Note: the PDK is modified. The flow below ran on IHP SG13G2 with a modified .lib file, in which the cells' delays, pin capacitances and power were randomly rescaled. The results are therefore not those of the original IHP SG13G2. The other PDK files (.lef, .gds, wire RC) are unchanged.

--- config.mk ---
export PLATFORM = ihp-sg13g2
export DESIGN_NAME = ni_local_inject
export DESIGN_NICKNAME = d
export VERILOG_FILES = /design/src/rtl/ni_pkg.sv /design/src/rtl/ni_sync_fifo.sv /design/src/rtl/ni_local_inject.sv
export SDC_FILE = /design/constraint.sdc
export NUM_CORES = 1
export LEC_CHECK = 0
export BUFFER_PORTS_ARGS = -buffer_cell sg13g2_buf_4
export CORE_UTILIZATION = 50
export CTS_BUF_LIST = sg13g2_buf_16
export CTS_CLUSTER_SIZE = 4
export DETAILED_ROUTE_END_ITERATION = 8
export LIB_FILES = /design/modified/sg13g2_stdcell_typ_1p20V_25C.lib
export PLACE_DENSITY = 0.82
export RECOVER_POWER = 100
export SLEW_MARGIN = 20
export SYNTH_ARGS = -nofsm -noshare
export SYNTH_HDL_FRONTEND = slang
export SYNTH_SLANG_ARGS = --single-unit
--- constraint.sdc ---
create_clock -name clk -period 1.3 [get_ports clk]
set_clock_uncertainty 0.15 [all_clocks]
set_input_delay 0.26 -clock clk [delete_from_list [all_inputs] [get_ports clk]]
set_output_delay 0.26 -clock clk [all_outputs]
set_load 0.05 [all_outputs]
--- src/rtl/ni_pkg.sv ---
// ni_pkg: shared types and helpers for the NI local-injection stage.
//   ni_state_e  : injection FSM states
//   DIR_*       : bit positions of the one-hot routing request
//   encode_1of4 : 2-bit symbol -> 1-of-4 rail pattern
//   route_xy    : dimension-ordered (X then Y) routing request; all-zero
//                 result means the packet is addressed to this node
package ni_pkg;

  typedef enum logic [2:0] {
    IDLE,
    ROUTE,
    SET,
    RST,
    EOF_SET,
    EOF_RST,
    DROP
  } ni_state_e;

  localparam int unsigned DIR_S = 0;
  localparam int unsigned DIR_W = 1;
  localparam int unsigned DIR_N = 2;
  localparam int unsigned DIR_E = 3;

  // Widest coordinate route_xy accepts; callers zero-extend into it.
  localparam int unsigned NI_CW = 16;

  function automatic logic [3:0] encode_1of4(input logic [1:0] s);
    return 4'b0001 << s;
  endfunction

  function automatic logic [3:0] route_xy(input logic [NI_CW-1:0] dx,
                                          input logic [NI_CW-1:0] dy,
                                          input logic [NI_CW-1:0] mx,
                                          input logic [NI_CW-1:0] my);
    logic [3:0] r;
    r = '0;
    if (dx > mx)      r[DIR_S] = 1'b1;
    else if (dx < mx) r[DIR_N] = 1'b1;
    else if (dy < my) r[DIR_W] = 1'b1;
    else if (dy > my) r[DIR_E] = 1'b1;
    return r;
  endfunction

endpackage

--- src/rtl/ni_sync_fifo.sv ---
// ni_sync_fifo: FD-entry x W-bit synchronous FIFO, first-word fall-through
// (rd_data_o shows the head whenever empty_o is low).
//   clk_i, rst_i        : clock, synchronous active-high reset
//   wr_en_i, wr_data_i  : push request (ignored when full)
//   rd_en_i, rd_data_o  : pop request (ignored when empty), head data
//   full_o, empty_o     : status flags
module ni_sync_fifo #(
  parameter int unsigned W  = 9,
  parameter int unsigned FD = 4
) (
  input  logic         clk_i,
  input  logic         rst_i,
  input  logic         wr_en_i,
  input  logic [W-1:0] wr_data_i,
  input  logic         rd_en_i,
  output logic [W-1:0] rd_data_o,
  output logic         full_o,
  output logic         empty_o
);

  localparam int unsigned PW = $clog2(FD);

  logic [W-1:0] mem_q [FD];
  logic [PW:0]  wr_ptr_q, rd_ptr_q;
  logic         push, pop;

  // Extra pointer bit distinguishes full from empty when indices match.
  assign full_o    = (wr_ptr_q[PW] != rd_ptr_q[PW]) &&
                     (wr_ptr_q[PW-1:0] == rd_ptr_q[PW-1:0]);
  assign empty_o   = (wr_ptr_q == rd_ptr_q);
  assign push      = wr_en_i && !full_o;
  assign pop       = rd_en_i && !empty_o;
  assign rd_data_o = mem_q[rd_ptr_q[PW-1:0]];

  always_ff @(posedge clk_i) begin
    if (rst_i) begin
      wr_ptr_q <= '0;
      rd_ptr_q <= '0;
    end else begin
      if (push) wr_ptr_q <= wr_ptr_q + {{PW{1'b0}}, 1'b1};
      if (pop)  rd_ptr_q <= rd_ptr_q + {{PW{1'b0}}, 1'b1};
    end
  end

  always_ff @(posedge clk_i) begin
    if (push) mem_q[wr_ptr_q[PW-1:0]] <= wr_data_i;
  end

endmodule

--- src/rtl/ni_local_inject.sv ---
// ni_local_inject: NI injection stage for one virtual circuit of the local
// input port. Buffers core flits, issues the routing request for each
// packet and drives flits as 1-of-4 rails with a 4-phase RTZ handshake.
//   clk, rst            : clock, synchronous active-high reset
//   in_data/in_last/in_valid/in_ready : core-side flit stream
//   my_x, my_y          : static local coordinates
//   do0..do3            : rail k of every sub-channel (registered)
//   do4                 : eof rail (registered)
//   doa                 : asynchronous ack, synchronised by two flops
//   deco                : one-hot request [0]S [1]W [2]N [3]E
//   drop                : one-cycle pulse when a self-addressed packet is discarded
//   err                 : sticky ack timeout flag
// Optional feature: define NI_ACK_TIMEOUT_EN to enable the ack-timeout
// counter and err flag; otherwise err is tied low.
module ni_local_inject
  import ni_pkg::*;
#(
  parameter int unsigned DW     = 8,
  parameter int unsigned SCN    = DW / 2,
  parameter int unsigned AW     = 4,
  parameter int unsigned FD     = 4,
  parameter int unsigned TO_CYC = 255
) (
  input  logic           clk,
  input  logic           rst,
  input  logic [DW-1:0]  in_data,
  input  logic           in_last,
  input  logic           in_valid,
  output logic           in_ready,
  input  logic [AW-1:0]  my_x,
  input  logic [AW-1:0]  my_y,
  output logic [SCN-1:0] do0,
  output logic [SCN-1:0] do1,
  output logic [SCN-1:0] do2,
  output logic [SCN-1:0] do3,
  output logic           do4,
  input  logic           doa,
  output logic [3:0]     deco,
  output logic           drop,
  output logic           err
);

  if ((DW % 2) != 0 || SCN != DW / 2 || 2 * AW > DW || AW > NI_CW ||
      FD < 2 || (FD & (FD - 1)) != 0 || TO_CYC == 0) begin : g_cfg_check
    $error("ni_local_inject: unsupported parameter set");
  end

  ni_state_e             state_q, state_d;
  logic [3:0][SCN-1:0]   rail_q, rail_d;
  logic                  eof_q, eof_d;
  logic [3:0]            deco_q, deco_d;
  logic                  drop_q, drop_d;
  logic                  last_q, last_d;
  logic                  ack_s1_q, ack_s_q;

  logic                  pop, fifo_full, fifo_empty;
  logic [DW:0]           head;
  logic [DW-1:0]         head_data;
  logic                  head_last;
  logic [SCN-1:0][3:0]   sym_oh;
  logic [3:0][SCN-1:0]   head_rails;
  logic [3:0]            hdr_route;

  ni_sync_fifo #(
    .W  (DW + 1),
    .FD (FD)
  ) u_fifo (
    .clk_i     (clk),
    .rst_i     (rst),
    .wr_en_i   (in_valid),
    .wr_data_i ({in_last, in_data}),
    .rd_en_i   (pop),
    .rd_data_o (head),
    .full_o    (fifo_full),
    .empty_o   (fifo_empty)
  );

  assign in_ready  = !fifo_full;
  assign head_data = head[DW-1:0];
  assign head_last = head[DW];

  assign hdr_route = route_xy(NI_CW'(head_data[2*AW-1:AW]), NI_CW'(head_data[AW-1:0]),
                              NI_CW'(my_x), NI_CW'(my_y));

  // Transpose per-sub-channel one-hot symbols into per-rail vectors.
  always_comb begin
    sym_oh     = '0;
    head_rails = '0;
    for (int unsigned j = 0; j < SCN; j++) begin
      sym_oh[j] = encode_1of4(head_data[2*j +: 2]);
    end
    for (int unsigned j = 0; j < SCN; j++) begin
      for (int unsigned k = 0; k < 4; k++) begin
        head_rails[k][j] = sym_oh[j][k];
      end
    end
  end

  always_comb begin
    state_d = state_q;
    rail_d  = rail_q;
    eof_d   = eof_q;
    deco_d  = deco_q;
    drop_d  = 1'b0;
    last_d  = last_q;
    pop     = 1'b0;
    unique case (state_q)
      IDLE: begin
        if (!fifo_empty) state_d = ROUTE;
      end
      ROUTE: begin
        deco_d  = hdr_route;
        state_d = (hdr_route == '0) ? DROP : SET;
      end
      // Self-addressed: discard flits as they arrive, through the last one.
      DROP: begin
        if (!fifo_empty) begin
          pop = 1'b1;
          if (head_last) begin
            drop_d  = 1'b1;
            state_d = IDLE;
          end
        end
      end
      SET: begin
        if (ack_s_q) begin
          pop     = 1'b1;
          last_d  = head_last;
          rail_d  = '0;
          state_d = RST;
        end else begin
          rail_d = head_rails;
        end
      end
      RST: begin
        if (!ack_s_q) begin
          if (last_q)           state_d = EOF_SET;
          else if (!fifo_empty) state_d = SET;
        end
      end
      EOF_SET: begin
        if (ack_s_q) begin
          eof_d   = 1'b0;
          state_d = EOF_RST;
        end else begin
          eof_d = 1'b1;
        end
      end
      EOF_RST: begin
        if (!ack_s_q) begin
          deco_d  = '0;
          state_d = IDLE;
        end
      end
      default: state_d = IDLE;
    endcase
  end

  always_ff @(posedge clk) begin
    if (rst) begin
      state_q  <= IDLE;
      rail_q   <= '0;
      eof_q    <= 1'b0;
      deco_q   <= '0;
      drop_q   <= 1'b0;
      last_q   <= 1'b0;
      ack_s1_q <= 1'b0;
      ack_s_q  <= 1'b0;
    end else begin
      state_q  <= state_d;
      rail_q   <= rail_d;
      eof_q    <= eof_d;
      deco_q   <= deco_d;
      drop_q   <= drop_d;
      last_q   <= last_d;
      ack_s1_q <= doa;
      ack_s_q  <= ack_s1_q;
    end
  end

  assign do0  = rail_q[0];
  assign do1  = rail_q[1];
  assign do2  = rail_q[2];
  assign do3  = rail_q[3];
  assign do4  = eof_q;
  assign deco = deco_q;
  assign drop = drop_q;

`ifdef NI_ACK_TIMEOUT_EN
  localparam int unsigned TCW = ($clog2(TO_CYC + 1) > 8) ? $clog2(TO_CYC + 1) : 8;

  logic [TCW-1:0] to_cnt_q, to_cnt_d;
  logic           err_q, err_d;
  logic           waiting;

  // Counts only while the far side owes an ack edge; RST with ack low and
  // an empty FIFO is waiting on the core, not the router.
  always_comb begin
    waiting  = ((state_q == SET || state_q == EOF_SET) && !ack_s_q) ||
               ((state_q == RST || state_q == EOF_RST) && ack_s_q);
    to_cnt_d = to_cnt_q;
    if (state_d != state_q)
      to_cnt_d = '0;
    else if (waiting && to_cnt_q != TCW'(TO_CYC))
      to_cnt_d = to_cnt_q + {{(TCW-1){1'b0}}, 1'b1};
    err_d = err_q || (to_cnt_d == TCW'(TO_CYC));
  end

  always_ff @(posedge clk) begin
    if (rst) begin
      to_cnt_q <= '0;
      err_q    <= 1'b0;
    end else begin
      to_cnt_q <= to_cnt_d;
      err_q    <= err_d;
    end
  end

  assign err = err_q;
`else
  assign err = 1'b0;
`endif

endmodule
--- ihp-sg13g2_excerpts/config.mk ---
# Excerpt of ihp-sg13g2/config.mk
# The design's config.mk overrides what is set with ?=.
export DONT_USE_CELLS += \
sg13g2_lgcp_1 \
sg13g2_sighold \
sg13g2_slgcp_1 \
sg13g2_dfrbp_2
export IO_PLACER_V ?= Metal2
export IO_PLACER_H ?= Metal3
export MIN_ROUTING_LAYER    ?= Metal2
export MAX_ROUTING_LAYER    ?= Metal5
--- ihp-sg13g2_excerpts/tech.lef ---
# Excerpt of ihp-sg13g2/lef/sg13g2_tech.lef
LAYER Metal2
  TYPE ROUTING ;
  DIRECTION VERTICAL ;
  PITCH 0.48 ;
  WIDTH 0.20 ;
END Metal2
LAYER Metal3
  TYPE ROUTING ;
  DIRECTION HORIZONTAL ;
  PITCH 0.42 ;
  WIDTH 0.20 ;
END Metal3
LAYER Metal4
  TYPE ROUTING ;
  DIRECTION VERTICAL ;
  PITCH 0.48 ;
  WIDTH 0.20 ;
END Metal4
LAYER Metal5
  TYPE ROUTING ;
  DIRECTION HORIZONTAL ;
  PITCH 0.42 ;
  WIDTH 0.20 ;
END Metal5
# Excerpt of ihp-sg13g2/lef/sg13g2_stdcell.lef
SITE CoreSite
  CLASS CORE ;
  SIZE 0.48 BY 3.78 ;
END CoreSite
--- ihp-sg13g2_excerpts/setRC.tcl ---
# Excerpt of ihp-sg13g2/setRC.tcl
# Resistance in kohm and capacitance in pF, per um of wire. Final timing uses extracted values instead.
set_layer_rc -layer Metal2 -resistance 2.53519E-03 -capacitance 1.69121E-04
set_layer_rc -layer Metal3 -resistance 1.54329E-03 -capacitance 1.82832E-04
set_layer_rc -layer Metal4 -resistance 6.31424E-04 -capacitance 1.66454E-04
set_layer_rc -layer Metal5 -resistance 6.84051E-04 -capacitance 8.57431E-05
set_wire_rc -signal -resistance 2.07259E-03 -capacitance 1.73072E-04
set_wire_rc -clock -resistance 2.48603E-03 -capacitance 1.44812E-04
--- ihp-sg13g2_excerpts/modified/cells.lib ---
/* Modified .lib (not the original IHP SG13G2 values) */
/* An excerpt, not the whole library; the values are the modified ones that the flow read. It holds,
   for a selection of cell families, the type with the most total area after synthesis of the first
   run. It also covers part of the worst setup path after synthesis of the first run. Delay tables
   are given for some arcs of that path, cut to the rows and columns near its slews and loads. Of an
   arc's conditions, only those that set its delay on the path are kept. The other tables are
   samples, cut to their first index points. Everything else is left out. */
/* /design/modified/sg13g2_stdcell_typ_1p20V_25C.lib (modified) */
library (sg13g2_stdcell_typ_1p20V_25C) {
  delay_model : table_lookup;
  capacitive_load_unit (1,pf);
  leakage_power_unit : "1pW";
  time_unit : "1ns";
  voltage_unit : "1V";
  nom_voltage : 1.2;
  power_lut_template (POWER_7x7ds1) {
    variable_1 : input_transition_time;
    variable_2 : total_output_net_capacitance;
  }
  lu_table_template (TIMING_DELAY_7x7ds1) {
    variable_1 : input_net_transition;
    variable_2 : total_output_net_capacitance;
  }
  power_lut_template (passive_POWER_7x1ds1) {
    variable_1 : input_transition_time;
  }
  cell (sg13g2_a22oi_1) {
    area : 10.8486;
    cell_leakage_power : 126.367;
    pin (Y) {
      direction : "output";
      function : "!((A1*A2)+(B1*B2))";
      timing () {
        related_pin : "A1";
        timing_sense : negative_unate;
        timing_type : combinational;
        cell_rise (TIMING_DELAY_7x7ds1) {
          index_1 ("0.0186, 0.0966");
          index_2 ("0.001, 0.0234, 0.039");
          values ( \
            "0.048127, 0.165139, 0.245409", \
            "0.0730049, 0.194782, 0.275384" \
          );
        }
      }
    }
    pin (A1) {
      direction : "input";
      capacitance : 0.00310361;
    }
    pin (A2) {
      direction : "input";
      capacitance : 0.00309569;
    }
    pin (B1) {
      direction : "input";
      capacitance : 0.00303787;
    }
    pin (B2) {
      direction : "input";
      capacitance : 0.00301539;
    }
  }
  cell (sg13g2_and2_1) {
    area : 9.072;
    cell_leakage_power : 119.721;
    pin (X) {
      direction : "output";
      function : "(A*B)";
      timing () {
        related_pin : "A";
        timing_sense : positive_unate;
        timing_type : combinational;
        cell_rise (TIMING_DELAY_7x7ds1) {
          index_1 ("0.0186, 0.0966, 0.174");
          index_2 ("0.001, 0.0234, 0.039");
          values ( \
            "0.078231, 0.159397, 0.210966", \
            "0.116215, 0.198529, 0.250009", \
            "0.141141, 0.22443, 0.276177" \
          );
        }
      }
    }
    pin (A) {
      direction : "input";
      capacitance : 0.00203405;
    }
    pin (B) {
      direction : "input";
      capacitance : 0.0020289;
    }
  }
  cell (sg13g2_buf_1) {
    area : 7.2576;
    cell_leakage_power : 80.5314;
    pin (X) {
      direction : "output";
      function : "A";
      timing () {
        related_pin : "A";
        timing_sense : positive_unate;
        timing_type : combinational;
        cell_rise (TIMING_DELAY_7x7ds1) {
          index_1 ("0.0186, 0.0966");
          index_2 ("0.039, 0.0648");
          values ( \
            "0.11599, 0.168498", \
            "0.140799, 0.193224" \
          );
        }
      }
    }
    pin (A) {
      direction : "input";
      capacitance : 0.00201442;
    }
  }
  cell (sg13g2_dfrbpq_1) {
    area : 48.9888;
    cell_leakage_power : 316.52;
    pin (Q) {
      direction : "output";
      function : "IQ";
      timing () {
        related_pin : "CLK";
        timing_sense : non_unate;
        timing_type : rising_edge;
        cell_rise (TIMING_DELAY_7x7ds1) {
          index_1 ("0.0186, 0.0966");
          index_2 ("0.001, 0.0234");
          values ( \
            "0.107855, 0.152874", \
            "0.133779, 0.179194" \
          );
        }
      }
    }
    pin (CLK) {
      direction : "input";
      capacitance : 0.00254811;
      internal_power () {
        rise_power (passive_POWER_7x1ds1) {
          index_1 ("0.0186, 0.0966, 0.174");
          values ( \
            "0.00817463, 0.00788877, 0.00790831" \
          );
        }
      }
    }
    pin (D) {
      direction : "input";
      capacitance : 0.00130605;
    }
    pin (RESET_B) {
      direction : "input";
      capacitance : 0.00467973;
    }
    ff (IQ,IQN) {
      clear : "RESET_B'";
      clocked_on : "CLK";
      next_state : "D";
    }
  }
  cell (sg13g2_inv_1) {
    area : 5.4432;
    cell_leakage_power : 59.853;
    pin (Y) {
      direction : "output";
      function : "!(A)";
      timing () {
        related_pin : "A";
        timing_sense : negative_unate;
        timing_type : combinational;
        cell_rise (TIMING_DELAY_7x7ds1) {
          index_1 ("0.0186, 0.0966, 0.174");
          index_2 ("0.001, 0.0234");
          values ( \
            "0.0246776, 0.101876", \
            "0.0478001, 0.152855", \
            "0.0593512, 0.193236" \
          );
        }
      }
    }
    pin (A) {
      direction : "input";
      capacitance : 0.00223661;
    }
  }
  cell (sg13g2_mux2_1) {
    area : 18.144;
    cell_leakage_power : 266.046;
    pin (X) {
      direction : "output";
      function : "(!S*A0)+(S*A1)";
      timing () {
        related_pin : "S";
        timing_sense : negative_unate;
        timing_type : combinational;
        when : "(A0 * !A1)";
        cell_fall (TIMING_DELAY_7x7ds1) {
          index_1 ("0.0966, 0.174, 0.3294");
          index_2 ("0.001, 0.0234, 0.039");
          values ( \
            "0.113515, 0.157078, 0.181002", \
            "0.127556, 0.171041, 0.195064", \
            "0.147696, 0.191244, 0.2152" \
          );
        }
      }
      internal_power () {
        related_pin : "S";
        rise_power (POWER_7x7ds1) {
          index_1 ("0.0186, 0.0966");
          index_2 ("0.001, 0.0234");
          values ( \
            "0.00807833, 0.00841706", \
            "0.00799703, 0.00831859" \
          );
        }
      }
    }
    pin (A0) {
      direction : "input";
      capacitance : 0.00269713;
    }
    pin (A1) {
      direction : "input";
      capacitance : 0.00279807;
    }
    pin (S) {
      direction : "input";
      capacitance : 0.0048988;
    }
  }
  cell (sg13g2_nand2_1) {
    area : 7.2576;
    cell_leakage_power : 78.8082;
    pin (Y) {
      direction : "output";
      function : "!(A*B)";
      timing () {
        related_pin : "B";
        timing_sense : negative_unate;
        timing_type : combinational;
        cell_fall (TIMING_DELAY_7x7ds1) {
          index_1 ("0.174, 0.3294");
          index_2 ("0.001, 0.0234");
          values ( \
            "0.0724918, 0.192432", \
            "0.0904864, 0.242634" \
          );
        }
      }
    }
    pin (A) {
      direction : "input";
      capacitance : 0.00239532;
    }
    pin (B) {
      direction : "input";
      capacitance : 0.00247184;
    }
  }
  cell (sg13g2_nor2_1) {
    area : 7.2576;
    cell_leakage_power : 72.1434;
    pin (Y) {
      direction : "output";
      function : "!(A+B)";
      internal_power () {
        related_pin : "B";
        rise_power (POWER_7x7ds1) {
          index_1 ("0.0186, 0.0966");
          index_2 ("0.001, 0.0234");
          values ( \
            "0.00128822, 0.00152917", \
            "0.00124011, 0.00138309" \
          );
        }
      }
    }
    pin (A) {
      direction : "input";
      capacitance : 0.00255417;
    }
    pin (B) {
      direction : "input";
      capacitance : 0.00245201;
    }
  }
  cell (sg13g2_nor3_1) {
    area : 9.072;
    pin (Y) {
      direction : "output";
      function : "!(A+B+C)";
      timing () {
        related_pin : "C";
        timing_sense : negative_unate;
        timing_type : combinational;
        cell_rise (TIMING_DELAY_7x7ds1) {
          index_1 ("0.0186, 0.0966, 0.174");
          index_2 ("0.001, 0.0234, 0.039");
          values ( \
            "0.0522215, 0.243108, 0.372891", \
            "0.0759316, 0.271054, 0.401346", \
            "0.0915778, 0.299865, 0.42986" \
          );
        }
      }
    }
    pin (A) {
      direction : "input";
      capacitance : 0.00252922;
    }
    pin (B) {
      direction : "input";
      capacitance : 0.0025387;
    }
    pin (C) {
      direction : "input";
      capacitance : 0.00243496;
    }
  }
  cell (sg13g2_o21ai_1) {
    area : 9.072;
    cell_leakage_power : 87.3816;
    pin (Y) {
      direction : "output";
      function : "!((A1+A2)*B1)";
      timing () {
        related_pin : "A1";
        timing_sense : negative_unate;
        timing_type : combinational;
        cell_rise (TIMING_DELAY_7x7ds1) {
          index_1 ("0.0186, 0.0966, 0.174");
          index_2 ("0.001, 0.0234");
          values ( \
            "0.0494627, 0.165484", \
            "0.0705577, 0.189464", \
            "0.0842742, 0.209986" \
          );
        }
      }
    }
    pin (A1) {
      direction : "input";
      capacitance : 0.00367499;
    }
    pin (A2) {
      direction : "input";
      capacitance : 0.00364125;
    }
    pin (B1) {
      direction : "input";
      capacitance : 0.0034985;
    }
  }
  cell (sg13g2_or4_1) {
    area : 14.5152;
    cell_leakage_power : 161.342;
    pin (X) {
      direction : "output";
      function : "(A+B+C+D)";
      timing () {
        related_pin : "A";
        timing_sense : positive_unate;
        timing_type : combinational;
        cell_rise (TIMING_DELAY_7x7ds1) {
          index_1 ("0.0186, 0.0966, 0.174");
          index_2 ("0.001, 0.0234");
          values ( \
            "0.055391, 0.112497", \
            "0.0907166, 0.147697", \
            "0.115127, 0.17312" \
          );
        }
      }
    }
    pin (A) {
      direction : "input";
      capacitance : 0.00263961;
    }
    pin (B) {
      direction : "input";
      capacitance : 0.00254709;
    }
    pin (C) {
      direction : "input";
      capacitance : 0.00251368;
    }
    pin (D) {
      direction : "input";
      capacitance : 0.00242994;
    }
  }
  cell (sg13g2_tiehi) {
    area : 7.2576;
    cell_leakage_power : 48.1949;
    pin (L_HI) {
      direction : "output";
      function : "1";
    }
  }
  cell (sg13g2_xnor2_1) {
    area : 14.5152;
    cell_leakage_power : 223.982;
    pin (Y) {
      direction : "output";
      function : "!(A^B)";
      timing () {
        related_pin : "A";
        timing_sense : non_unate;
        timing_type : combinational;
        cell_rise (TIMING_DELAY_7x7ds1) {
          index_1 ("0.0186, 0.0966");
          index_2 ("0.001, 0.0234");
          values ( \
            "0.0500444, 0.171502", \
            "0.0753828, 0.201096" \
          );
        }
      }
    }
    pin (A) {
      direction : "input";
      capacitance : 0.00550935;
    }
    pin (B) {
      direction : "input";
      capacitance : 0.00498654;
    }
  }
}
Results with the modified .lib:
; ---- The excerpt's cells in the synthesized netlist of the first run
[synth_cells_by_type]
columns = lib_cell, count, total_area_um2
row1 = dfrbpq_1, 72, 3527.2
row2 = mux2_1, 36, 653.2
row3 = nor2_1, 35, 254.0
row4 = xnor2_1, 14, 203.2
row5 = a22oi_1, 14, 151.9
row6 = nand2_1, 15, 108.9
row7 = buf_1, 14, 101.6
row8 = and2_1, 9, 81.6
row9 = inv_1, 15, 81.6
row10 = o21ai_1, 8, 72.6
row11 = nor3_1, 6, 54.4
row12 = or4_1, 2, 29.0
row13 = tiehi, 1, 7.3
row14 = other types (19), 75, 1095.9
row15 = total, 316, 6422.4

; ---- Cell delays on the worst setup path before layout of the first run
; Ideal clock, no wire load.
[synth_launch]
kind = reg-to-reg
launch_clk_at_ns = 0.0000
[synth_arcs]
columns = lib_cell, pins, edges, input_transition_ns, load_pF, cell_delay_ns
row1 = dfrbpq_1, CLK to Q, rise to rise, 0.0000, 0.0112, 0.1222
row2 = xnor2_1, A to Y, rise to rise, 0.0390, 0.0087, 0.0988
row3 = nand3b_1, A_N to Y, rise to rise, 0.0954, 0.0020, 0.0890
row4 = buf_1, A to X, rise to rise, 0.0386, 0.0603, 0.1658
row5 = nand2_1, B to Y, rise to fall, 0.1845, 0.0073, 0.1082
row6 = nor3_1, C to Y, fall to rise, 0.0710, 0.0020, 0.0771
row7 = buf_1, A to X, rise to rise, 0.0702, 0.0445, 0.1436
row8 = mux2_1, S to X, rise to fall, 0.1379, 0.0013, 0.1216
[synth_path_end]
arrival_ns = 0.9264
required_ns = 1.0688
path_slack_ns = 0.1424

Results with the modified .lib:
==> results_tabular.tex, run 1 <==
\begin{tabular}{lr}
\hline
Metric & Value \\
\hline
\multicolumn{2}{l}{\textbf{Setup path}} \\
Crit-path slowest cell & sg13g2\_mux4\_1 \\
Crit path max-delay family & simple AND/OR/NAND/NOR gates \\
Arrival time of data at the critical path endpoint & around 1.1 ns \\
Cells along the critical path & mux4\_1 -> xnor2\_1 -> nor4\_2 -> nand4\_1 -> a221oi\_1 \\
Count of buffer and inverter cells on the critical path & 0 \\
Critical Path Sink Type & flip-flop \\
Peak per-stage delay on the critical path & 0.20 ns \\
Critical path data required time & 1.18 ns \\
Maximum fanout count along the critical path & 6 \\
Critical Path Source Type & flip-flop \\
Crit Path Class & reg -> reg \\
\multicolumn{2}{l}{\textbf{STA}} \\
Post-layout min period & 1.25 ns \\
Max transition margin & 0.914 \\
Setup\_tns & 0 ns \\
Worst hold slack & 0.0336 ns \\
Min setup slack post-route & 0.0529 ns \\
Fin crit share & 0.959 \\
Final setup viols & 0 \\
Worst slew pin tran & 0.215 ns \\
Endpoints failing hold & 0 \\
Number of max-fanout violations in the final report & 1 \\
RSZ-0062 raised after global routing & no \\
FMAX & 0.802 GHz \\
Final max-slew violation count & 0 \\
\multicolumn{2}{l}{\textbf{Flow run}} \\
\# Max-Cap Violations & 0 \\
\multicolumn{2}{l}{\textbf{Clocking}} \\
CTS tree & done \\
Max Root-Sink Buffers & 2 \\
CTS Root Cell & sg13g2\_buf\_16 \\
Count of H-tree levels built during CTS & 4 \\
Count of hold buffers inserted by post-cts repair & 0 \\
CTS Buf Count & 17 \\
Total clock sinks & between 70 and 80 \\
Clock slew at reported path FFs & 0.02 ns \\
Clock network latency to the later pin of the worst-skew pair & 0.14 ns \\
\multicolumn{2}{l}{\textbf{Yosys}} \\
Sequential cell area fraction in the yosys report & 0.549 \\
Number of distinct library cells after synthesis & 32 \\
Count of synthesis-stage warnings from yosys & 1 \\
Cell area after technology mapping & 0.00642 mm2 \\
Synthesized area per cell & 20.3 um2 \\
Instance count of the mapped netlist & 316 \\
Post-synthesis sequential element count & $\sim$70 \\
\multicolumn{2}{l}{\textbf{Placement}} \\
Worst slack at placement & 0.0178 ns \\
Placed cell count & 440 \\
Routability congestion estimate & roughly 0.47 \\
Count of input and output buffers & 43 \\
HPWL after detailed placement & around 8.9 mm \\
\multicolumn{2}{l}{\textbf{Die}} \\
Total Die Area & 0.0220 mm2 \\
Top-level I/O count & 45 \\
Core Rows & 29 \\
Horizontal extent of the die & 148 um \\
Vertical extent of the die & 148 um \\
Total number of tap cells & 0 \\
Core area & roughly 0.012 mm2 \\
Starting density of the core & 0.519 \\
\multicolumn{2}{l}{\textbf{Global route}} \\
Global Route Usage Sum & 0.0757 \\
Overflow left after global routing & 0 \\
Maximum number of pins on one net before global-route repair & 17 \\
Number of global-route vias before repair & 2717 \\
Initial antenna violation count & 0 \\
First-pass GRT wire length & approximately 18 mm \\
\multicolumn{2}{l}{\textbf{Layout}} \\
Total of fill cells in the finished design & between 500 and 600 \\
Fraction of layout cells with a size suffix above 1 & 0.0901 \\
Synthesis-to-finish area growth & 28.2\% \\
Final cell count without fillers & between 400 and 500 \\
Diodes inserted & 0 \\
Count of nets after finishing & 481 \\
\multicolumn{2}{l}{\textbf{Power and ir drop}} \\
PD cells & around 800 mW/mm2 \\
Leakage power & 259 nW \\
VDD IR max & a little over 10000 uV \\
Final total power & 6.56 mW \\
\multicolumn{2}{l}{\textbf{Drt}} \\
Count of routing violations after the opening detailed-route iteration & 182 \\
Via density & 5.66 \\
Drt first pass iters & 4 \\
Sum of routed wire length over all layers & 11.3 mm \\
Detail Route Antenna Nets & 0 \\
Routed len/inst & 24.2 um \\
Vias & 2636 \\
Number of remaining DRC errors & 0 \\
\multicolumn{2}{l}{\textbf{Status}} \\
Run status & finished with violations \\
Violated checks & fanout limit \\
\multicolumn{2}{l}{\textbf{Hold path}} \\
Type of the most critical hold path & reg -> reg \\
\hline
\end{tabular}
layout by cell type, fill, tap and decap left out, types with 2 or more instances in the layout:
| master | synthesis | final |
|---|---|---|
| sg13g2_a21o_1 | 4 | 4 |
| sg13g2_a21oi_1 | 16 | 16 |
| sg13g2_a221oi_1 | 3 | 3 |
| sg13g2_a22oi_1 | 14 | 14 |
| sg13g2_and2_1 | 9 | 9 |
| sg13g2_and3_1 | 2 | 2 |
| sg13g2_buf_1 | 14 | 48 |
| sg13g2_buf_16 | 1 | 17 |
| sg13g2_buf_2 | 0 | 3 |
| sg13g2_buf_4 | 1 | 19 |
| sg13g2_dfrbpq_1 | 72 | 71 |
| sg13g2_inv_1 | 15 | 23 |
| sg13g2_mux2_1 | 36 | 36 |
| sg13g2_mux4_1 | 9 | 9 |
| sg13g2_nand2_1 | 15 | 15 |
| sg13g2_nand2b_1 | 8 | 8 |
| sg13g2_nand3_1 | 10 | 10 |
| sg13g2_nand4_1 | 6 | 6 |
| sg13g2_nor2_1 | 35 | 35 |
| sg13g2_nor2b_1 | 5 | 5 |
| sg13g2_nor3_1 | 6 | 6 |
| sg13g2_o21ai_1 | 8 | 8 |
| sg13g2_or4_1 | 2 | 2 |
| sg13g2_tiehi | 1 | 72 |
| sg13g2_xnor2_1 | 14 | 14 |
| sg13g2_xor2_1 | 2 | 2 |
power breakdown:
| group | switching [mW] | internal [mW] |
|---|---|---|
| Sequential | 0.211 | 2.72 |
| Combinational | 0.665 | 0.523 |
| Clock | 0.693 | 1.75 |
flip-flops by register name (all words and copies together) (netlist names), 3 cells and up, named ones only:
signal and count:
deco 4, do3 4, do2 4, do0 4
u_fifo.wr_ptr_q 3, u_fifo.mem_q 36, u_fifo.rd_ptr_q 3, state_q 3
do1 4
what timing repair did:
action | 4_1_cts | 5_1_grt
hold endpoints to repair | 0 | 0
setup buffers | 0 | 1
endpoints found under the setup margin | 1 | 2
gates resized for setup | 1 | 0
pin swaps | 0 | 2
layer usage:
| layer | GRT usage | share of wire | routed length, um |
|---|---|---|---|
| Metal4 | 0.00231 | 0.046 | 520 |
| Metal2 | 0.202 | 0.53 | 5940 |
| Metal5 | 0 | 0 | 0 |
| Metal3 | 0.110 | 0.43 | 4790 |
stage by stage:
step	util	area (um2)
finish	0.666	8240
global placement	0.613	7580
global route	0.666	8240
detailed placement	0.613	7580
floorplan	-	6940
CTS	0.679	8390
cell type report:
| type | instances | area, um2 | area share |
|---|---|---|---|
| clock buffer | 17 | 771 | 0.0936 |
| clock inverter | 8 | 43.5 | 0.00529 |
| inverter | 15 | 81.6 | 0.00991 |
| multi-input combinational | 209 | 2590 | 0.315 |
| sequential | 72 | 3530 | 0.429 |
| tie | 73 | 530 | 0.0643 |
| timing repair buffer | 72 | 689 | 0.0837 |
synthesized netlist by cell type, drive strengths merged:
master | count | share of area
a21o | 4 | 0.0079
a21oi | 16 | 0.023
a221oi | 3 | 0.0068
a22oi | 14 | 0.024
and2 | 9 | 0.013
and3 | 2 | 0.0040
and4 | 1 | 0.0023
buf | 18 | 0.032
dfrbpq | 72 | 0.55
inv | 15 | 0.013
mux2 | 36 | 0.10
mux4 | 9 | 0.053
nand2 | 15 | 0.017
nand2b | 8 | 0.011
nand3 | 10 | 0.014
nand3b | 1 | 0.0020
nand4 | 6 | 0.010
nor2 | 35 | 0.040
nor2b | 5 | 0.0071
nor3 | 6 | 0.0085
nor4 | 1 | 0.0034
o21ai | 8 | 0.011
or2 | 1 | 0.0014
or3 | 1 | 0.0020
or4 | 2 | 0.0045
tiehi | 1 | 0.0011
tielo | 1 | 0.0011
xnor2 | 14 | 0.032
xor2 | 2 | 0.0045
cells by family after synthesis:
kind of cell    after synthesis  synth area share
simple gates                103             0.140
other cells                   2           0.00226
compound gates               45            0.0722
buf+inv                      33            0.0452
flops                        72             0.549
xor+xnor                     16            0.0362
mux                          45             0.155
path summary, 6_finish.rpt:
kind	cells past startpoint	startpoint	end	slack (ns)
min reg2reg	1	ack_s1_q$_SDFF_PP0_	ack_s_q$_SDFF_PP0_	0.03
max	5	flip-flop	state_q[2]$_SDFFE_PP0P_	0.05
max reg2reg	5	flip-flop	state_q[2]$_SDFFE_PP0P_	0.05
min	1	ack_s1_q$_SDFF_PP0_	ack_s_q$_SDFF_PP0_	0.03
Note: power is estimated with default switching activity, not from simulation.
==> run 2, diff against run 1 <==
- BUFFER_PORTS_ARGS: -buffer_cell sg13g2_buf_4 -> unset
- DONT_BUFFER_PORTS: unset -> 1
- PLACE_DENSITY: 0.82 -> 0.78
Results with the modified .lib:
==> results_tabular.tex, run 2 (synthesis gave the netlist of run 1 again) <==
\begin{tabular}{lr}
\hline
Metric & Value \\
\hline
\multicolumn{2}{l}{\textbf{Status}} \\
Run status & finished with violations (unchanged) \\
Violated checks & fanout limit (unchanged) \\
\multicolumn{2}{l}{\textbf{Clocking}} \\
Count of H-tree levels built during CTS & 4 (unchanged) \\
Max Root-Sink Buffers & 2 (unchanged) \\
Total clock sinks & 72 (unchanged) \\
CTS Root Cell & sg13g2\_buf\_16 (unchanged) \\
Clock slew at reported path FFs & 0.02 ns (about the same) \\
CTS tree & done (unchanged) \\
Clock network latency to the later pin of the worst-skew pair & 0.14 ns (about the same) \\
CTS Buf Count & 17 (unchanged) \\
\multicolumn{2}{l}{\textbf{Hold path}} \\
Type of the most critical hold path & in -> reg (was reg -> reg) \\
\multicolumn{2}{l}{\textbf{Setup path}} \\
Peak per-stage delay on the critical path & 0.22 ns (was 0.20 ns) \\
Arrival time of data at the critical path endpoint & 1.12 ns (was 1.13 ns) \\
Critical Path Source Type & flip-flop (unchanged) \\
Cells along the critical path & mux4\_1 -> xnor2\_1 -> nor4\_2 -> and4\_1 -> a21o\_1 (was mux4\_1 -> xnor2\_1 -> nor4\_2 -> nand4\_1 -> a221oi\_1) \\
Critical path data required time & 1.21 ns (was 1.18 ns) \\
Worst setup path end & deco[3]\$\_SDFFE\_PP0P\_ (was state\_q[2]\$\_SDFFE\_PP0P\_) \\
Setup slack of the worst register-to-register path & 0.09 ns (was 0.05 ns) \\
Critical Path Sink Type & flip-flop (unchanged) \\
Crit Path Class & reg -> reg (unchanged) \\
Maximum fanout count along the critical path & 5 (was 6) \\
Reg-to-reg critical path endpoint & deco[3]\$\_SDFFE\_PP0P\_ (was state\_q[2]\$\_SDFFE\_PP0P\_) \\
Reg2reg path depth & 5 (unchanged) \\
Crit-path slowest cell & sg13g2\_and4\_1 (was sg13g2\_mux4\_1) \\
\multicolumn{2}{l}{\textbf{STA}} \\
Final max-slew violation count & 0 (unchanged) \\
Number of max-fanout violations in the final report & 1 (unchanged) \\
FMAX & 0.827 GHz (was 0.802 GHz) \\
Final setup viols & 0 (unchanged) \\
Fin crit share & 0.930 (was 0.959) \\
Post-layout min period & 1.21 ns (was 1.25 ns) \\
RSZ-0062 raised after global routing & no (unchanged) \\
Worst slew pin tran & 0.211 ns (was 0.215 ns) \\
Max transition margin & 0.916 (was 0.914) \\
Setup\_tns & 0 ns (unchanged) \\
Endpoints failing hold & 0 (unchanged) \\
\multicolumn{2}{l}{\textbf{Die}} \\
Core area & 0.0124 mm2 (unchanged) \\
Vertical extent of the die & 148 um (unchanged) \\
Total Die Area & 0.0220 mm2 (unchanged) \\
Total number of tap cells & 0 (unchanged) \\
Starting density of the core & 0.519 (unchanged) \\
Core Rows & 29 (unchanged) \\
Top-level I/O count & 45 (unchanged) \\
Horizontal extent of the die & 148 um (unchanged) \\
\multicolumn{2}{l}{\textbf{Global route}} \\
Number of global-route vias before repair & 2501 (was 2717) \\
Maximum number of pins on one net before global-route repair & 29 (was 17) \\
Overflow left after global routing & 0 (unchanged) \\
First-pass GRT wire length & 17.5 mm (was 18.2 mm) \\
Initial antenna violation count & 0 (unchanged) \\
Global Route Usage Sum & 0.0729 (was 0.0757) \\
\multicolumn{2}{l}{\textbf{Drt}} \\
Sum of routed wire length over all layers & 11.0 mm (was 11.3 mm) \\
Routed len/inst & 26.2 um (was 24.2 um) \\
Drt first pass iters & 4 (unchanged) \\
Number of remaining DRC errors & 0 (unchanged) \\
Vias & 2507 (was 2636) \\
Via density & 5.95 (was 5.66) \\
Detail Route Antenna Nets & 0 (unchanged) \\
Count of routing violations after the opening detailed-route iteration & 146 (was 182) \\
\multicolumn{2}{l}{\textbf{Power and ir drop}} \\
VDD IR max & 10500 uV (was 10400 uV) \\
Leakage power & 279 nW (was 259 nW) \\
PD cells & 834 mW/mm2 (was 797 mW/mm2) \\
Share of total power in the clock network & 0.377 (was 0.373) \\
Internal Power & 4.94 mW (was 4.99 mW) \\
Part of the power in registers & 0.472 (was 0.446) \\
Sw power & 1.54 mW (was 1.57 mW) \\
Fraction of power consumed by combinational cells & 0.150 (was 0.181) \\
Switching part of the total power & 0.237 (was 0.239) \\
\multicolumn{2}{l}{\textbf{Flow run}} \\
\# Max-Cap Violations & 0 (unchanged) \\
\multicolumn{2}{l}{\textbf{Layout}} \\
Synthesis-to-finish area growth & 21.0\% (was 28.2\%) \\
Number of flip-flops in the largest register & 36 (unchanged) \\
Count of nets after finishing & 436 (was 481) \\
Diodes inserted & 0 (unchanged) \\
Commonest cells after routing, fill and taps aside & sg13g2\_dfrbpq\_1 (72), sg13g2\_tiehi (72), sg13g2\_mux2\_1 (36) (was sg13g2\_tiehi (72), sg13g2\_dfrbpq\_1 (71), sg13g2\_buf\_1 (48)) \\
Fraction of layout cells with a size suffix above 1 & 0.0523 (was 0.0901) \\
Total of fill cells in the finished design & 579 (was 566) \\
Post-route core utilization & 0.628 (was 0.666) \\
\multicolumn{2}{l}{\textbf{Placement}} \\
HPWL after detailed placement & 8.45 mm (was 8.86 mm) \\
Routability congestion estimate & 0.476 (was 0.467) \\
Count of input and output buffers & 0 (was 43) \\
\hline
\end{tabular}
==> run 2: final cells by class <==
type	instances	area (um2)	area share
Clock inverter	8	43.5	0.00560
Timing Repair Buffer	27	227	0.0292
Multi-Input combinational cell	209	2590	0.333
Inverter	15	81.6	0.0105
Clock buffer	17	771	0.0992
Tie cell	73	530	0.0682
Sequential cell	72	3530	0.454
==> run 2: what timing repair did <==
action / 4_1_cts / 5_1_grt
setup endpoints to repair: 0 / 12
hold buffers: 1 / 0
resized for setup: 0 / 1
setup buffers: 0 / 3
endpoints found under the hold margin: 6 / 0
==> run 2: power by group through the flow <==
| stage | registers, mW | clock network (mW) | logic [mW] |
|---|---|---|---|
| after floorplan | 2.94 | 0 | 0.825 |
| after global placement | 3.06 | 0 | 0.917 |
| after detailed placement | 3.07 | 0 | 0.952 |
| after CTS | 3.07 | 2.48 | 0.965 |
| after global routing | 3.11 | 2.56 | 1.10 |
| final | 3.06 | 2.45 | 0.974 |
==> run 2: worst max-delay path, delay by kind of cell (launching register included) <==
family / cells / cell delay (ns)
xor gates and xnor gates: 1 / 0.12
AOI/OAI and AO/OA: 1 / 0.09
muxes: 1 / 0.21
DFF: 1 / 0.18
and+or+nand+nor: 2 / 0.39
==> run 2: stage by stage <==
stage / cells / setup slack [ns] / cell area (um2) / hold WS [ns] / total power [mW]
3_3_place_gp: 392 / 0.110 / 6920 / 0.0332 / 3.98
6_report: 421 / 0.0908 / 7770 / 0.0151 / 6.48
5_1_grt: 421 / 0.0151 / 7770 / 0.00861 / 6.76
2_1_floorplan: 387 / 0.142 / 6940 / 0.0318 / 3.77
3_5_place_dp: 392 / 0.0791 / 6920 / 0.0333 / 4.02
4_1_cts: 418 / 0.0561 / 7750 / 0.000932 / 6.51
==> run 2: how the worst min path moves through the flow <==
stage	cells past startpoint	slack, ns	from	endpoint
finish	1	0.02	rst	do2[2]$_SDFFE_PP0P_
floorplan	1	0.03	ack_s1_q$_SDFF_PP0_	ack_s_q$_SDFF_PP0_
global route	1	0.009	rst	do2[2]$_SDFFE_PP0P_
detailed placement	1	0.03	ack_s1_q$_SDFF_PP0_	ack_s_q$_SDFF_PP0_
global placement	1	0.03	ack_s1_q$_SDFF_PP0_	ack_s_q$_SDFF_PP0_
CTS	1	0.0009	rst	do3[0]$_SDFFE_PP0P_
==> run 2: metal layers <==
metal,global-route usage,wire length [um],part of all wire
Metal2,0.182,5720,0.52
Metal3,0.117,4940,0.45
Metal4,0,381,0.035
Metal5,0,0,0
==> run 3, diff against run 2 <==
- CORE_UTILIZATION: 50 -> 62
- PLACE_DENSITY: 0.78 -> 0.92
Results with the modified .lib:
==> results_tabular.tex, run 3 (synthesis gave the netlist of run 1 again) <==
\begin{tabular}{lr}
\hline
Metric & Value \\
\hline
\multicolumn{2}{l}{\textbf{Clocking}} \\
Count of hold buffers inserted by post-cts repair & 0 (was 1) \\
CTS Buf Count & 17 (unchanged) \\
CTS Root Cell & sg13g2\_buf\_16 (unchanged) \\
Count of H-tree levels built during CTS & 4 (unchanged) \\
Total clock sinks & 72 (unchanged) \\
Max Root-Sink Buffers & 2 (unchanged) \\
CTS tree & done (unchanged) \\
Clock slew at reported path FFs & 0.02 ns (about the same) \\
Clock network latency to the later pin of the worst-skew pair & 0.14 ns (about the same) \\
\multicolumn{2}{l}{\textbf{Setup path}} \\
Setup slack of the worst register-to-register path & 0.04 ns (was 0.09 ns) \\
Reg2reg path depth & 5 (unchanged) \\
Reg-to-reg critical path endpoint & deco[3]\$\_SDFFE\_PP0P\_ (unchanged) \\
Critical path data required time & 1.21 ns (about the same) \\
Crit Path Class & reg -> reg (unchanged) \\
Critical Path Sink Type & flip-flop (unchanged) \\
Critical Path Source Type & flip-flop (unchanged) \\
Arrival time of data at the critical path endpoint & 1.17 ns (was 1.12 ns) \\
Maximum fanout count along the critical path & 6 (was 5) \\
\multicolumn{2}{l}{\textbf{Hold path}} \\
Type of the most critical hold path & in -> reg (unchanged) \\
Hold Crit Endpoint & state\_q[0]\$\_SDFFE\_PP0P\_ (was do2[2]\$\_SDFFE\_PP0P\_) \\
Startpoint of the worst hold path & rst (unchanged) \\
Hold Path Stages & 1 (unchanged) \\
\multicolumn{2}{l}{\textbf{Layout}} \\
Most common cell after layout, fill and taps aside & sg13g2\_tiehi \\
Commonest cells after routing, fill and taps aside & sg13g2\_tiehi (72), sg13g2\_dfrbpq\_1 (71), sg13g2\_mux2\_1 (36) (was sg13g2\_dfrbpq\_1 (72), sg13g2\_tiehi (72), sg13g2\_mux2\_1 (36)) \\
Fraction of layout cells with a size suffix above 1 & 0.0521 (was 0.0523) \\
Synthesis-to-finish area growth & 21.0\% (about the same) \\
Total of fill cells in the finished design & 361 (was 579) \\
Diodes inserted & 0 (unchanged) \\
Count of nets after finishing & 437 (was 436) \\
Number of flip-flops in the largest register & 36 (unchanged) \\
\multicolumn{2}{l}{\textbf{Drt}} \\
Vias & 2673 (was 2507) \\
Sum of routed wire length over all layers & 12.4 mm (was 11.0 mm) \\
Count of routing violations after the opening detailed-route iteration & 209 (was 146) \\
Via density & 6.33 (was 5.95) \\
Routed len/inst & 29.3 um (was 26.2 um) \\
Number of remaining DRC errors & 0 (unchanged) \\
Detail Route Antenna Nets & 0 (unchanged) \\
Drt first pass iters & 4 (unchanged) \\
\multicolumn{2}{l}{\textbf{STA}} \\
Worst slew pin tran & 0.228 ns (was 0.211 ns) \\
FMAX & 0.793 GHz (was 0.827 GHz) \\
Max transition margin & 0.909 (was 0.916) \\
Setup\_tns & 0 ns (unchanged) \\
Final setup viols & 0 (unchanged) \\
Number of max-fanout violations in the final report & 1 (unchanged) \\
Final max-slew violation count & 0 (unchanged) \\
Fin crit share & 0.969 (was 0.930) \\
Endpoints failing hold & 0 (unchanged) \\
Post-layout min period & 1.26 ns (was 1.21 ns) \\
\multicolumn{2}{l}{\textbf{Die}} \\
Core Rows & 26 (was 29) \\
Vertical extent of the die & 137 um (was 148 um) \\
Core area & 0.00995 mm2 (was 0.0124 mm2) \\
Starting density of the core & 0.645 (was 0.519) \\
Top-level I/O count & 45 (unchanged) \\
Total Die Area & 0.0187 mm2 (was 0.0220 mm2) \\
Horizontal extent of the die & 137 um (was 148 um) \\
Total number of tap cells & 0 (unchanged) \\
\multicolumn{2}{l}{\textbf{Global route}} \\
Initial antenna violation count & 0 (unchanged) \\
Overflow left after global routing & 0 (unchanged) \\
Number of global-route vias before repair & 2702 (was 2501) \\
Maximum number of pins on one net before global-route repair & 34 (was 29) \\
Global Route Usage Sum & 0.0960 (was 0.0729) \\
First-pass GRT wire length & 19.0 mm (was 17.5 mm) \\
\multicolumn{2}{l}{\textbf{Power and ir drop}} \\
VDD IR max & 7620 uV (was 10500 uV) \\
Leakage power & 159 nW (was 279 nW) \\
Final total power & 6.55 mW (was 6.48 mW) \\
PD cells & 842 mW/mm2 (was 834 mW/mm2) \\
\multicolumn{2}{l}{\textbf{Placement}} \\
HPWL after detailed placement & 8.60 mm (was 8.45 mm) \\
Routability congestion estimate & 0.460 (was 0.476) \\
Count of input and output buffers & 0 (unchanged) \\
\multicolumn{2}{l}{\textbf{Status}} \\
Violated checks & fanout limit (unchanged) \\
Run status & finished with violations (unchanged) \\
\multicolumn{2}{l}{\textbf{Flow run}} \\
\# Max-Cap Violations & 0 (unchanged) \\
\hline
\end{tabular}
-- run 3: changes by cell type in the layout (fill, tap and decap cells not counted), sizes merged --
| cell | before | now |
|---|---|---|
| buf | 43 | 45 |
| dlygate4sd3 | 1 | 0 |
-- run 3: per-stage QoR --
step	area, um2	std cells	worst slack [ns]	hold WS (ns)	utilization
final	7770	422	0.0397	0.0127	0.781
after floorplan	6940	387	0.142	0.0318	-
after CTS	7730	417	0.00554	0.00737	0.777
after global placement	6910	392	0.0827	0.0328	0.695
after detailed placement	6910	392	0.00913	0.0366	0.695
after global routing	7770	422	-0.0287	0.0125	0.781
-- run 3: worst max-delay path, cell delays in order (launching register included) --
cell	delay [ns]
sg13g2_dfrbpq_2	0.17
sg13g2_mux4_1	0.21
sg13g2_xnor2_1	0.14
sg13g2_nor4_2	0.19
sg13g2_and4_1	0.23
sg13g2_a21o_1	0.10
-- run 3: cell type report --
type | count | area (um2) | area share
inverters | 15 | 81.6 | 0.0105
tie cells | 73 | 530 | 0.0682
multi-input cells | 209 | 2600 | 0.334
clock inverters | 8 | 43.5 | 0.00560
flip-flops and latches | 72 | 3530 | 0.454
clock buffers | 17 | 771 | 0.0992
repair buffers | 28 | 221 | 0.0285
-- run 3: what timing repair did --
action	CTS	global route
cloned	0	0
resized for setup	1	1
setup buffers	0	5
setup endpoints to repair	1	30
pin swaps	0	6
-- run 3: worst max-delay path by stage --
stage                                         endpoint  slack [ns]
after global routing      u_fifo.mem_q[1][7]$_DFFE_PP_       -0.03
after floorplan           u_fifo.mem_q[0][0]$_DFFE_PP_        0.14
final                             deco[3]$_SDFFE_PP0P_        0.04
after detailed placement          deco[3]$_SDFFE_PP0P_       0.009
after CTS                                     in_ready       0.006
after global placement            deco[3]$_SDFFE_PP0P_        0.08
-- run 3: report_power, final --
group          internal [mW]  total (mW)  switching [mW]
registers               2.72        3.05           0.332
logic                  0.480        1.05           0.572
clock network           1.75        2.45           0.695
-- run 3: per-layer routing --
layer | up-vias | track usage | wire length [um]
Metal2 | 1224 | 0.263 | 6620
Metal5 | - | 0 | 34
Metal4 | 3 | 0.0155 | 1060
Metal3 | 137 | 0.124 | 4640
Metal1 | 1309 | - | -
